[src/rtl/branch_redirect_ctrl.sv]
`default_nettype none
// ============================================================================
// Module      : branch_redirect_ctrl
// Description : Detects taken JAL/JALR/branches in EX and computes the target
//               and link value. Drives a held redirect to fetch, then squashes
//               IF/ID for FLUSH_DEPTH advancing cycles, honouring the pipeline
//               hold 'en'.
// Revision    : 1.0 - initial release
// ============================================================================
module branch_redirect_ctrl #(
   parameter int XLEN        = 32,
   parameter int FLUSH_DEPTH = 2
) (
   input  logic            clk,
   input  logic            rst,
   input  logic            en,
   input  logic            ex_valid,
   input  logic            ex_is_jal,
   input  logic            ex_is_jalr,
   input  logic            ex_is_branch,
   input  logic            ex_taken,
   input  logic [XLEN-1:0] ex_pc,
   input  logic [XLEN-1:0] ex_imm,
   input  logic [XLEN-1:0] ex_rs1,
   output logic            redirect,
   output logic [XLEN-1:0] redirect_pc,
   output logic            squash,
   output logic            link_wr,
   output logic [XLEN-1:0] link_data,
   output logic            misalign
);

   localparam int c_cnt_w = $clog2(FLUSH_DEPTH + 1);
   localparam logic [c_cnt_w-1:0] c_cnt_load = c_cnt_w'(FLUSH_DEPTH);
   localparam logic [c_cnt_w-1:0] c_cnt_one  = c_cnt_w'(1);
   localparam logic [XLEN-1:0]    c_bit0_clr = {{(XLEN-1){1'b1}}, 1'b0};
   localparam logic [XLEN-1:0]    c_four     = XLEN'(4);

   typedef enum logic [1:0] {
      S_IDLE     = 2'd0,
      S_REDIRECT = 2'd1,
      S_SQUASH   = 2'd2
   } state_t;

   state_t              r_state, w_state_nx;
   logic [c_cnt_w-1:0]  r_cnt, w_cnt_nx;
   logic                r_link_q, w_link_q_nx;
   logic                r_redirect, w_redirect_nx;
   logic                r_squash, w_squash_nx;
   logic                r_link_wr, w_link_wr_nx;
   logic                r_misalign, w_misalign_nx;
   logic [XLEN-1:0]     r_redirect_pc, w_redirect_pc_nx;
   logic [XLEN-1:0]     r_link_data, w_link_data_nx;

   logic                w_event;
   logic                w_is_jump;
   logic [XLEN-1:0]     w_target;
   logic [XLEN-1:0]     w_link;

   // Target/link arithmetic wraps mod 2^XLEN; JALR target has bit 0 cleared
   assign w_is_jump = ex_is_jal | ex_is_jalr;
   assign w_event   = ex_valid & (w_is_jump | (ex_is_branch & ex_taken));
   assign w_target  = ex_is_jalr ? ((ex_rs1 + ex_imm) & c_bit0_clr) : (ex_pc + ex_imm);
   assign w_link    = ex_pc + c_four;

   // Next-state and next-output decode; outputs are registered from these
   always_comb begin
      w_state_nx       = r_state;
      w_cnt_nx         = r_cnt;
      w_link_q_nx      = r_link_q;
      w_redirect_nx    = 1'b0;
      w_squash_nx      = 1'b0;
      w_link_wr_nx     = 1'b0;
      w_misalign_nx    = 1'b0;
      w_redirect_pc_nx = r_redirect_pc;
      w_link_data_nx   = r_link_data;
      case (r_state)
         S_IDLE: begin
            if (!en && w_event) begin
               if (w_target[1]) begin
                  // Misaligned target: flag only, no control transfer
                  w_misalign_nx = 1'b1;
               end else begin
                  w_state_nx       = S_REDIRECT;
                  w_cnt_nx         = c_cnt_load;
                  w_link_q_nx      = w_is_jump;
                  w_redirect_nx    = 1'b1;
                  w_squash_nx      = 1'b1;
                  w_link_wr_nx     = w_is_jump;
                  w_redirect_pc_nx = w_target;
                  w_link_data_nx   = w_link;
               end
            end
         end
         S_REDIRECT: begin
            if (en) begin
               w_redirect_nx = 1'b1;
               w_squash_nx   = 1'b1;
               w_link_wr_nx  = r_link_q;
            end else if (r_cnt == c_cnt_one) begin
               w_state_nx = S_IDLE;
               w_cnt_nx   = '0;
            end else begin
               w_state_nx  = S_SQUASH;
               w_cnt_nx    = r_cnt - c_cnt_one;
               w_squash_nx = 1'b1;
            end
         end
         S_SQUASH: begin
            w_squash_nx = 1'b1;
            if (!en) begin
               if (r_cnt == c_cnt_one) begin
                  w_state_nx  = S_IDLE;
                  w_cnt_nx    = '0;
                  w_squash_nx = 1'b0;
               end else begin
                  w_cnt_nx = r_cnt - c_cnt_one;
               end
            end
         end
         default: begin
            w_state_nx = S_IDLE;
            w_cnt_nx   = '0;
         end
      endcase
   end

   // State, counter and output registers with synchronous reset
   always_ff @(posedge clk) begin
      if (rst) begin
         r_state       <= S_IDLE;
         r_cnt         <= '0;
         r_link_q      <= 1'b0;
         r_redirect    <= 1'b0;
         r_squash      <= 1'b0;
         r_link_wr     <= 1'b0;
         r_misalign    <= 1'b0;
         r_redirect_pc <= '0;
         r_link_data   <= '0;
      end else begin
         r_state       <= w_state_nx;
         r_cnt         <= w_cnt_nx;
         r_link_q      <= w_link_q_nx;
         r_redirect    <= w_redirect_nx;
         r_squash      <= w_squash_nx;
         r_link_wr     <= w_link_wr_nx;
         r_misalign    <= w_misalign_nx;
         r_redirect_pc <= w_redirect_pc_nx;
         r_link_data   <= w_link_data_nx;
      end
   end

   assign redirect    = r_redirect;
   assign redirect_pc = r_redirect_pc;
   assign squash      = r_squash;
   assign link_wr     = r_link_wr;
   assign link_data   = r_link_data;
   assign misalign    = r_misalign;

endmodule
`default_nettype wire

[config.mk]
export PLATFORM = asap7
export DESIGN_NAME = branch_redirect_ctrl
export DESIGN_NICKNAME = d
export VERILOG_FILES = /design/src/rtl/branch_redirect_ctrl.sv
export SDC_FILE = /design/constraint.sdc
export NUM_CORES = 1
export LEC_CHECK = 0
export ABC_AREA = 1
export BUFFER_PORTS_ARGS = -buffer_cell BUFx2_ASAP7_75t_R
export CAP_MARGIN = 0
export CORE_UTILIZATION = 53
export CORNER = TC
export DETAILED_ROUTE_END_ITERATION = 8
export GPL_TIMING_DRIVEN = 0
export PLACE_DENSITY = 0.86
export SETUP_SLACK_MARGIN = 40.0
export SLEW_MARGIN = 20
export SYNTH_ARGS = -nofsm -noshare
export SYNTH_HDL_FRONTEND = slang
export SYNTH_SLANG_ARGS = --single-unit
[constraint.sdc]
# times in ps, capacitances in fF
create_clock -name clk -period 390 [get_ports clk]
set_input_delay 19.5 -clock clk [delete_from_list [all_inputs] [get_ports clk]]
set_output_delay 19.5 -clock clk [all_outputs]
set_load 5 [all_outputs]
[asap7_excerpts/config.mk]
# From asap7/config.mk (excerpt)
# A value set with ?= is a default, which the design's own settings replace.
export DONT_USE_CELLS          = *x1p*_ASAP7* *xp*_ASAP7*
export DONT_USE_CELLS          += SDF* ICG*
export MIN_ROUTING_LAYER       ?= M2
export MIN_CLK_ROUTING_LAYER   ?= M4
export MAX_ROUTING_LAYER       ?= M7
[asap7_excerpts/tech.lef]
# From asap7/lef/asap7_tech_1x_201209.lef (excerpt)
LAYER M1
  TYPE ROUTING ;
  DIRECTION VERTICAL ;
  PITCH 0.036 ;
  WIDTH 0.018 ;
END M1
LAYER M2
  TYPE ROUTING ;
  DIRECTION HORIZONTAL ;
  WIDTH 0.018 ;
  PITCH 0.045 0.036 ;
END M2
LAYER M3
  TYPE ROUTING ;
  DIRECTION VERTICAL ;
  PITCH 0.036 ;
  WIDTH 0.018 ;
END M3
LAYER M4
  TYPE ROUTING ;
  DIRECTION HORIZONTAL ;
  PITCH 0.048 ;
  WIDTH 0.024 ;
END M4
LAYER M5
  TYPE ROUTING ;
  DIRECTION VERTICAL ;
  PITCH 0.048 ;
  WIDTH 0.024 ;
END M5
LAYER M6
  TYPE ROUTING ;
  DIRECTION HORIZONTAL ;
  PITCH 0.064 ;
  WIDTH 0.032 ;
END M6
LAYER M7
  TYPE ROUTING ;
  DIRECTION VERTICAL ;
  PITCH 0.064 ;
  WIDTH 0.032 ;
  TYPE ROUTING ;
  DIRECTION VERTICAL ;
END M7
# From asap7/lef/asap7sc7p5t_28_R_1x_220121a.lef (excerpt)
SITE asap7sc7p5t
  CLASS CORE ;
  SIZE 0.054 BY 0.270 ;
END asap7sc7p5t
[asap7_excerpts/setRC.tcl]
# From asap7/setRC.tcl (excerpt)
# kohm/um and fF/um, for estimates until the routed wires are extracted.
set_layer_rc -layer M2 -resistance 4.62311E-02 -capacitance 1.84542E-01
set_layer_rc -layer M3 -resistance 3.63251E-02 -capacitance 1.53955E-01
set_layer_rc -layer M4 -resistance 2.03083E-02 -capacitance 1.89434E-01
set_layer_rc -layer M5 -resistance 1.93005E-02 -capacitance 1.71593E-01
set_layer_rc -layer M6 -resistance 1.18619E-02 -capacitance 1.76146E-01
set_layer_rc -layer M7 -resistance 1.25311E-02 -capacitance 1.47030E-01
set_wire_rc -signal -resistance 3.23151E-02 -capacitance 1.73323E-01
set_wire_rc -clock -resistance 5.13971E-02 -capacitance 1.44549E-01
[asap7_excerpts/cells.lib]
/* Excerpt of the cell library that the flow read, with its values unchanged. It holds, for a
   selection of cell families, the type with the most instances after synthesis of run 1. It also
   covers part of the worst setup path after synthesis of run 1. Delay tables are given for some
   arcs of that path. Units and nominal conditions, the same in each file, are given once.
   Everything else is left out. */
/* asap7/lib/NLDM/asap7sc7p5t_AO_RVT_TT_nldm_211120.lib.gz */
library (asap7sc7p5t_AO_RVT_TT_nldm_211120) {
  delay_model : table_lookup;
  capacitive_load_unit (1,ff);
  leakage_power_unit : "1pW";
  time_unit : "1ps";
  voltage_unit : "1V";
  input_threshold_pct_fall : 50;
  input_threshold_pct_rise : 50;
  nom_temperature : 25;
  nom_voltage : 0.7;
  output_threshold_pct_fall : 50;
  output_threshold_pct_rise : 50;
  slew_lower_threshold_pct_fall : 10;
  slew_lower_threshold_pct_rise : 10;
  slew_upper_threshold_pct_fall : 90;
  slew_upper_threshold_pct_rise : 90;
  operating_conditions (PVT_0P7V_25C) {
    process : 1;
    temperature : 25;
    voltage : 0.7;
  }
  cell (AOI21x1_ASAP7_75t_R) {
    area : 0.11664;
    leakage_power () {
      value : 126.959;
    }
    pin (Y) {
      direction : output;
      function : "(!A1 * !B) + (!A2 * !B)";
    }
    pin (A1) {
      direction : input;
      capacitance : 1.11252;
      rise_capacitance : 1.09883;
      fall_capacitance : 1.11252;
    }
    pin (A2) {
      direction : input;
      capacitance : 0.963289;
      rise_capacitance : 0.963289;
      fall_capacitance : 0.962465;
    }
    pin (B) {
      direction : input;
      capacitance : 1.13437;
      rise_capacitance : 1.13437;
      fall_capacitance : 1.1324;
    }
  }
}
/* asap7/lib/NLDM/asap7sc7p5t_INVBUF_RVT_TT_nldm_220122.lib.gz */
library (asap7sc7p5t_INVBUF_RVT_TT_nldm_211120) {
  lu_table_template (delay_template_7x7_x1) {
    variable_1 : input_net_transition;
    variable_2 : total_output_net_capacitance;
  }
  cell (BUFx2_ASAP7_75t_R) {
    area : 0.0729;
    pin (Y) {
      direction : output;
      function : "A";
      timing () {
        related_pin : "A";
        timing_sense : positive_unate;
        timing_type : combinational;
        cell_rise (delay_template_7x7_x1) {
          index_1 ("5, 10, 20, 40, 80, 160, 320");
          index_2 ("1.44, 2.88, 5.76, 11.52, 23.04, 46.08, 92.16");
          values ( \
            "17.1391, 20.4947, 26.5415, 38.1179, 60.9729, 106.576, 197.685", \
            "18.9382, 22.2233, 28.3809, 39.8884, 62.7182, 108.327, 199.436", \
            "22.2077, 25.515, 31.5351, 43.0399, 65.9169, 111.526, 202.637", \
            "27.6291, 31.04, 37.1229, 48.6769, 71.4952, 117.088, 208.215", \
            "34.9755, 38.488, 44.615, 56.2311, 79.1033, 124.755, 215.846", \
            "44.65, 48.4698, 54.6971, 66.3408, 89.2373, 135.164, 226.117", \
            "56.8816, 61.3067, 67.9985, 79.7046, 102.412, 148.057, 239.265" \
          );
        }
      }
    }
    pin (A) {
      direction : input;
      capacitance : 0.534279;
      rise_capacitance : 0.534279;
      fall_capacitance : 0.53423;
    }
  }
  cell (INVx1_ASAP7_75t_R) {
    area : 0.04374;
    leakage_power () {
      value : 51.1588;
    }
    pin (Y) {
      direction : output;
      function : "!A";
    }
    pin (A) {
      direction : input;
      capacitance : 0.619928;
      rise_capacitance : 0.619928;
      fall_capacitance : 0.619647;
    }
  }
}
/* asap7/lib/NLDM/asap7sc7p5t_OA_RVT_TT_nldm_211120.lib.gz */
library (asap7sc7p5t_OA_RVT_TT_nldm_211120) {
  cell (OAI21x1_ASAP7_75t_R) {
    area : 0.11664;
    leakage_power () {
      value : 140.085;
    }
    pin (Y) {
      direction : output;
      function : "(!A1 * !A2) + (!B)";
    }
    pin (A1) {
      direction : input;
      capacitance : 1.1124;
      rise_capacitance : 1.1124;
      fall_capacitance : 1.09705;
    }
    pin (A2) {
      direction : input;
      capacitance : 0.952497;
      rise_capacitance : 0.952497;
      fall_capacitance : 0.952422;
    }
    pin (B) {
      direction : input;
      capacitance : 1.25069;
      rise_capacitance : 1.24855;
      fall_capacitance : 1.25069;
    }
  }
}
/* asap7/lib/NLDM/asap7sc7p5t_SIMPLE_RVT_TT_nldm_211120.lib.gz */
library (asap7sc7p5t_SIMPLE_RVT_TT_nldm_211120) {
  lu_table_template (delay_template_7x7_x1) {
    variable_1 : input_net_transition;
    variable_2 : total_output_net_capacitance;
  }
  cell (NAND2x1_ASAP7_75t_R) {
    area : 0.08748;
    leakage_power () {
      value : 91.2355;
    }
    pin (Y) {
      direction : output;
      function : "(!A) + (!B)";
      timing () {
        related_pin : "A";
        timing_sense : negative_unate;
        timing_type : combinational;
        cell_rise (delay_template_7x7_x1) {
          index_1 ("5, 10, 20, 40, 80, 160, 320");
          index_2 ("0.72, 1.44, 2.88, 5.76, 11.52, 23.04, 46.08");
          values ( \
            "10.3771, 13.3413, 19.1228, 30.5845, 53.379, 98.8811, 189.833", \
            "12.0925, 15.154, 20.9162, 32.3863, 55.2153, 100.62, 191.583", \
            "15.7507, 18.7545, 24.5881, 36.0576, 58.8838, 104.254, 195.214", \
            "21.3315, 25.3203, 32.1452, 43.7216, 66.2966, 111.945, 202.613", \
            "29.1912, 34.8475, 43.9521, 58.3469, 81.6269, 126.7, 217.199", \
            "40.4332, 48.1528, 60.5689, 80.4883, 110.823, 157.212, 247.532", \
            "57.4361, 67.6185, 84.5849, 111.54, 153.242, 214.379, 309.309" \
          );
        }
      }
    }
    pin (A) {
      direction : input;
      capacitance : 0.990183;
      rise_capacitance : 0.990183;
      fall_capacitance : 0.953971;
    }
    pin (B) {
      direction : input;
      capacitance : 0.990331;
      rise_capacitance : 0.988843;
      fall_capacitance : 0.990331;
    }
  }
  cell (NOR2x1_ASAP7_75t_R) {
    area : 0.08748;
    leakage_power () {
      value : 82.0628;
    }
    pin (Y) {
      direction : output;
      function : "(!A * !B)";
    }
    pin (A) {
      direction : input;
      capacitance : 1.00136;
      rise_capacitance : 0.963743;
      fall_capacitance : 1.00136;
    }
    pin (B) {
      direction : input;
      capacitance : 1.01718;
      rise_capacitance : 1.01718;
      fall_capacitance : 1.01471;
    }
  }
}
# The excerpt's cells in the synthesized netlist of run 1
# lib_cell count total_area_um2
set synth_cells_by_type {}
lappend synth_cells_by_type {AOI21x1 220 25.661}
lappend synth_cells_by_type {INVx1 196 8.573}
lappend synth_cells_by_type {NAND2x1 153 13.384}
lappend synth_cells_by_type {NOR2x1 144 12.597}
lappend synth_cells_by_type {OAI21x1 115 13.414}
lappend synth_cells_by_type {BUFx2 33 2.406}
lappend synth_cells_by_type {{types not in the excerpt (34)} 484 70.494}
lappend synth_cells_by_type {{all cells} 1345 146.529}

# Cell delays on the worst setup path before layout of run 1
# OpenSTA, ideal clock, no wires.
dict set report synth_launch {
  path_kind {input to register}
  port_arrival_ps 19.5
}
# lib_cell arc edges input_slew_ps load_cap_fF cell_delay_ps
set synth_path_arcs {}
lappend synth_path_arcs {NAND2x1 {A to Y} {fall to rise} 0.0 1.75 12.8}
lappend synth_path_arcs {INVx1 {A to Y} {rise to fall} 22.0 1.49 14.0}
lappend synth_path_arcs {FAx1 {CI to CON} {fall to rise} 15.3 1.58 28.7}
lappend synth_path_arcs {FAx1 {CON to SN} {rise to fall} 47.7 0.47 17.5}
lappend synth_path_arcs {AND2x2 {A to Y} {fall to fall} 21.6 1.13 25.3}
lappend synth_path_arcs {AOI21x1 {B to Y} {fall to rise} 9.1 1.58 15.0}
lappend synth_path_arcs {NOR2x1 {B to Y} {rise to fall} 24.0 2.09 18.2}
lappend synth_path_arcs {NAND2x1 {A to Y} {fall to rise} 21.7 3.39 27.3}
lappend synth_path_arcs {BUFx2 {A to Y} {rise to rise} 37.8 6.74 38.5}
lappend synth_path_arcs {BUFx2 {A to Y} {rise to rise} 33.5 10.91 45.6}
lappend synth_path_arcs {AOI21x1 {B to Y} {rise to fall} 51.3 0.96 16.8}
lappend synth_path_arcs {AOI21x1 {A2 to Y} {fall to rise} 19.4 0.56 13.2}
dict set report synth_path_end {
  t_arrival_ps 292.4
  required_time_ps 369.3
  path_slack_ps 76.9
}

==> qor.csv, run 1 <==
stage,metric,value,unit
status,status,finished clean,
clock_tree,"Clk pin slew, worst setup/hold paths",29,ps
drt,Remaining DRCs,0,
pwr,cell leakage power,0.1296,µW
timing,fin crit share,87.36,%
critical_path,WP buf/inv,3,
critical_path,max incr delay on CP,70,ps
finish,Layout Utilization,60.02,%
logic_synthesis,post-synthesis sequential area ratio,14.33,%
timing,Final Setup Violations,0,
clock_tree,Clock Sinks,72,
clock_tree,Post-CTS Setup Repair Bufs,0,
clock_tree,Num CTS Buffers,9,
flow_run,max_cap viols,0,
logic_synthesis,net count after synthesis,1451,
critical_path,crit path capture type,register,
critical_path,critical path depth,8,
finish,diode count,0,
logic_synthesis,cell area after synthesis,146.5,µm²
logic_synthesis,post-synthesis xor/xnor area fraction,11.28,%
placement,placer congestion estimate,0.5726,
critical_path,R2R depth,8,
critical_path,WS Path Type,reg2reg,
finish,fillcell total,1458,
logic_synthesis,Ys Warns,1,
clock_tree,"Clk Latency, worst-skew pair",68,ps
timing,final max-slew violation count,0,
critical_path,slowest CP cell,DFFHQNx1,
clock_tree,Root Driver,BUFx4,
drt,via count,11812,
critical_path,Setup crit start,r_state[0],
global_routing,gr usage total,12.43,%
critical_path,required time of the worst setup path,444,ps
clock_tree,Clock Path Buffers,2,
global_routing,global-route wire length before repair,5484,µm
finish,post-route insts no fill,1645,
floorplan,I/O pin cnt,172,
critical_path,critical path data arrival time,395,ps
logic_synthesis,syn avg cell area,0.1089,µm²
placement,post-DP HPWL,3074,µm
drt,via/cell ratio,7.181,
critical_path,cells along the critical path,AND2x2 > INVx1 > NOR2x1 > NAND2x1 > BUFx2 > BUFx2 > AOI21x1 > AOI21x1,
critical_path,Worst R2R Setup Slack,49,ps
logic_synthesis,Compound-Gate Fraction of Synth Area,36.51,%
floorplan,die area,347.0,µm²
drt,first-pass iteration count of the detailed router,3,
timing,slew margin rel.,76.68,%
logic_synthesis,fraction of the mapped netlist area in simple logic gates,27.74,%
timing,Hold Fails Final Rpt,0,
finish,most frequent cells in the layout,"AOI21x1, INVx1, BUFx2",
floorplan,Std-Cell Core Area,273.0,µm²
critical_path,CP Launch Type,register,
timing,Hold WS,1.798,ps
clock_tree,CTS tree,built,
global_routing,largest net degree at the start of global routing,15,
logic_synthesis,Synth Register Bits,72,
drt,Routed WL per cell,2.131,µm
timing,Final Skew,5.544,ps
drt,Iter 0 DRT Violations,112,
floorplan,Die W,18.63,µm
critical_path,end point of the critical path,redirect_pc[21],
hold_path,Hold WC Path Type,in2reg,
finish,Area Growth Syn to Fin,11.84,%
floorplan,Initial Util,53.67,%
floorplan,FP Rows,61,
logic_synthesis,largest family of logic cells by synthesized area,compound AO/OA/AOI/OAI gates,
logic_synthesis,Post-synth ARST share,0,%
critical_path,worst r2r src,r_state[0],
floorplan,Die H,18.63,µm
timing,Worst Max-Slew Pin Slew,74.63,ps
timing,RSZ-0062 raised after global routing,true,
critical_path,Crit path max-delay family,buffers and inverters,
finish,"commonest non-fill, non-tap cell in the layout",AOI21x1,
logic_synthesis,fraction of the mapped netlist area in adder cells,0.3682,%
timing,Final min period,340.7,ps
global_routing,grt ovf,0,
drt,Post-DRT Antenna Nets,0,
critical_path,FF-to-FF End,redirect_pc[21],
pwr,total chip power,902.3,µW
placement,# port buffers,134,
pwr,peak supply drop,2911,µV
timing,fmax,2935,MHz
logic_synthesis,synth unique cells,40,
critical_path,crit path max fanout,10,
finish,share of cells above drive strength 1,32.70,%
placement,Placed Cells,1601,
finish,nets@finish,1624,
hold_path,Min-Delay Path Depth,3,
pwr,Power Density,5506,nW/µm²
clock_tree,H-tree depth,3,
logic_synthesis,Post-synth top flop,DFFHQNx1,
logic_synthesis,Post-Syn Instances,1345,
drt,Routed WL,3506,µm
global_routing,vias in the first global route,11471,
==> worst min-delay path by stage <==
stage	from	end	slack (ps)
after floorplan	ex_pc[2]	link_data[2]	35
after global placement	ex_pc[2]	link_data[2]	39
after detailed placement	ex_pc[2]	link_data[2]	39
after CTS	ex_pc[5]	link_data[5]	0.3
after global routing	ex_pc[5]	link_data[5]	0.0004
final	ex_pc[5]	link_data[5]	2
==> registers in the layout, summed over array words and instances (netlist names) <==
signal	flops
link_data	32
link_wr	1
misalign	1
r_cnt	2
r_link_q	1
r_state	2
redirect	1
redirect_pc	31
squash	1
==> power by group <==
part	internal [µW]	total, µW	leakage [µW]	switching, µW
sequential	240	247	0.0160	7.75
combinational	182	483	0.111	301
clock	76.2	171	0.00253	95.2
==> through the flow <==
stage                     setup WS [ps]  TNS [ps]  area (µm²)
after floorplan                   76.92         0       146.5
after CTS                         45.23         0       163.7
after global routing              39.70         0       163.9
after global placement          -0.6665   -0.6865       159.9
after detailed placement         -6.640    -52.36       159.9
final                             49.28         0       163.9
==> Yosys cell counts, drive strengths merged (14+ instances only) <==
cell type	n	share of area [%]
NAND2	165	10
BUF	62	3.6
NAND3	14	1.7
DFFHQN	72	14
AO21	69	4.1
AND2	52	3.1
XOR2	63	6.9
XNOR2	40	4.4
INV	202	6.1
NOR2	151	9.3
OAI21	115	9.2
OA21	48	3.3
AOI21	220	18
OR2	16	0.96
==> kinds of logic after synthesis <==
family	after synthesis
xor+xnor	103
fa+ha+maj	3
buf+inv	264
other cells	1
flops	72
compound gates	474
simple gates	428
==> layer usage <==
layer | wire length, µm | GRT usage (%)
M2 | 1201 | 28.20
M5 | 181 | 4.348
M3 | 1699 | 25.66
M6 | 0 | 0
M7 | 0 | 0
M4 | 423 | 2.277
==> final cells by class <==
type / count / area [µm²] / share of cell area (%)
plain buffers: 62 / 5.351 / 3.265
clock buffers: 10 / 1.356 / 0.8274
clock inverters: 6 / 0.5978 / 0.3648
inverters: 202 / 8.952 / 5.463
multi-input cells: 1008 / 111.2 / 67.86
flip-flops and latches: 72 / 21.00 / 12.81
well taps: 122 / 3.558 / 2.171
tie cells: 1 / 0.04374 / 0.02669
repair buffers: 162 / 11.81 / 7.206
==> what timing repair did <==
action,4_1_cts,5_1_grt
hold endpoints to repair,21,2
resized for setup,0,2
endpoints found under the setup margin,0,1
hold buffers,26,2
==> worst min-delay path: cells and delay by family <==
kind                      cells  cell delay (ps)
AOI/OAI and AO/OA             1               22
xor gates and xnor gates      1               27
buffers and inverters         1               15
No activity file was read; power rests on OpenSTA's default activity.
==> run 2, diff against run 1 <==
Settings changed: CTS_BUF_LIST from default to BUFx8_ASAP7_75t_R BUFx16f_ASAP7_75t_R.
==> qor.csv, run 2 (synthesized netlist as in run 1, its figures left out) <==
stage,metric,value,unit
global_routing,grt ovf,0,
clock_tree,Clock Path Buffers,2,
clock_tree,Root Driver,BUFx8,
pwr,peak supply drop,3116,µV
drt,via/cell ratio,7.226,
clock_tree,Num CTS Buffers,9,
timing,final max-slew violation count,0,
timing,setup_tns,0,ps
floorplan,die area,347.0,µm²
clock_tree,Post-CTS Setup Repair Bufs,0,
pwr,cell leakage power,0.1287,µW
finish,Final Cell Area,162.8,µm²
global_routing,gr usage total,12.40,%
finish,max FFs per register,32,
finish,diode count,0,
critical_path,crit path max fanout,10,
clock_tree,"Clk pin slew, worst setup/hold paths",17,ps
drt,routed length on M3,1693,µm
drt,first-pass iteration count of the detailed router,3,
drt,Iter 0 DRT Violations,108,
status,status,finished clean,
critical_path,required time of the worst setup path,432,ps
finish,nets@finish,1602,
finish,multi-input logic area,111.2,µm²
floorplan,Initial Util,53.67,%
drt,M2 WL,1180,µm
critical_path,crit path capture type,register,
timing,RSZ-0062 raised after global routing,false,
pwr,Power Density,5722,nW/µm²
placement,placer congestion estimate,0.5726,
placement,# port buffers,134,
timing,Final Setup Violations,0,
floorplan,FP Rows,61,
hold_path,Worst Min Path Start,ex_pc[27],
finish,share of cells above drive strength 1,31.71,%
finish,"commonest non-fill, non-tap cell in the layout",AOI21x1,
timing,Final min period,337.2,ps
clock_tree,Clock Sinks,72,
clock_tree,"Clk Latency, worst-skew pair",56,ps
clock_tree,H-tree depth,3,
timing,slew margin rel.,76.82,%
drt,Post-DRT Antenna Nets,0,
drt,Remaining DRCs,0,
drt,via count,11728,
critical_path,Setup crit start,ex_imm[0],
hold_path,Hold WC Path Type,in2reg,
timing,Worst Max-Slew Pin Slew,74.19,ps
finish,fillcell total,1462,
global_routing,global-route wire length before repair,5461,µm
critical_path,critical path data arrival time,379,ps
flow_run,max_cap viols,0,
finish,post-route insts no fill,1623,
clock_tree,CTS tree,built,
pwr,total chip power,931.6,µW
placement,post-DP HPWL,3074,µm
global_routing,vias in the first global route,11349,
floorplan,Die H,18.63,µm
finish,Area Growth Syn to Fin,11.10,%
critical_path,WS Path Type,in2reg,
drt,Routed WL per cell,2.157,µm
hold_path,Min-Delay Path Depth,3,
critical_path,CP Launch Type,input pin,
drt,Routed WL,3501,µm
timing,fin crit share,86.45,%
global_routing,largest net degree at the start of global routing,15,
placement,placed inst area,159.9,µm²
critical_path,worst r2r src,r_state[0],
floorplan,I/O pin cnt,172,
drt,WL M4,439,µm
floorplan,Die W,18.63,µm
finish,most frequent cells in the layout,"AOI21x1, INVx1, BUFx2",
timing,Final Skew,3.672,ps
timing,Hold Fails Final Rpt,0,
floorplan,Std-Cell Core Area,273.0,µm²
placement,Placed Cells,1601,
finish,register area,21.00,µm²
timing,fmax,2966,MHz
critical_path,R2R depth,8,
[run 2: changes by cell type in the layout (fill, tap and decap cells not counted), sizes merged]
cell | before | now
BUF | 234 | 212
[run 2: per-layer routing]
layer  track usage (%)  vias up  part of all wire, %
M7                   0        -                    0
M6                   0        0                    0
M5               4.560        0                  5.3
M4               2.220      137                   13
M3               25.46      751                   48
M2               28.14     6221                   34
M1                   -     4619                    -
[run 2: repair_timing]
action | 4_1_cts | 5_1_grt
hold buffers | 6 | 0
gates resized for setup | 0 | 1
endpoints found under the setup margin | 0 | 1
endpoints found under the hold margin | 5 | 0
[run 2: path summary, 6_finish.rpt]
kind | end | slack [ps]
worst max-delay path | redirect_pc[28] | 53
worst max register to register | redirect_pc[28] | 59
worst min register to register | redirect_pc[3] | 61
worst min-delay path | link_data[27] | 2
[run 2: layout make-up]
cell class / count / share of cell area [%]
inverters: 202 / 5.490
clock inverters: 6 / 0.3672
well taps: 122 / 2.185
clock buffers: 10 / 1.164
flip-flops and latches: 72 / 12.90
tie cells: 1 / 0.02687
repair buffers: 140 / 6.269
plain buffers: 62 / 3.287
multi-input cells: 1008 / 68.31
[run 2: power breakdown]
part | internal (µW) | switching, µW
combinational | 179 | 300
sequential | 241 | 7.72
clock | 105 | 97.7
total | 526 | 406
[run 2: critical path: stages]
cell and delay, ps:
BUFx2 21, NAND2x1 20, INVx1 15, FAx1 55, AND2x2 29, AOI21x1 19
NOR2x1 23, NAND2x1 32, BUFx2 47, BUFx2 53, AOI21x1 23, AOI21x1 15
[run 2: per-stage QoR]
step                      hold WS (ps)  setup slack, ps  util [%]
after floorplan                  35.16            76.92         -
after global placement           38.78          -0.6665     58.55
after detailed placement         38.76           -6.640     58.55
after CTS                       0.2589            56.33     59.62
after global routing             1.667            41.33     59.63
final                            1.748            52.85     59.63
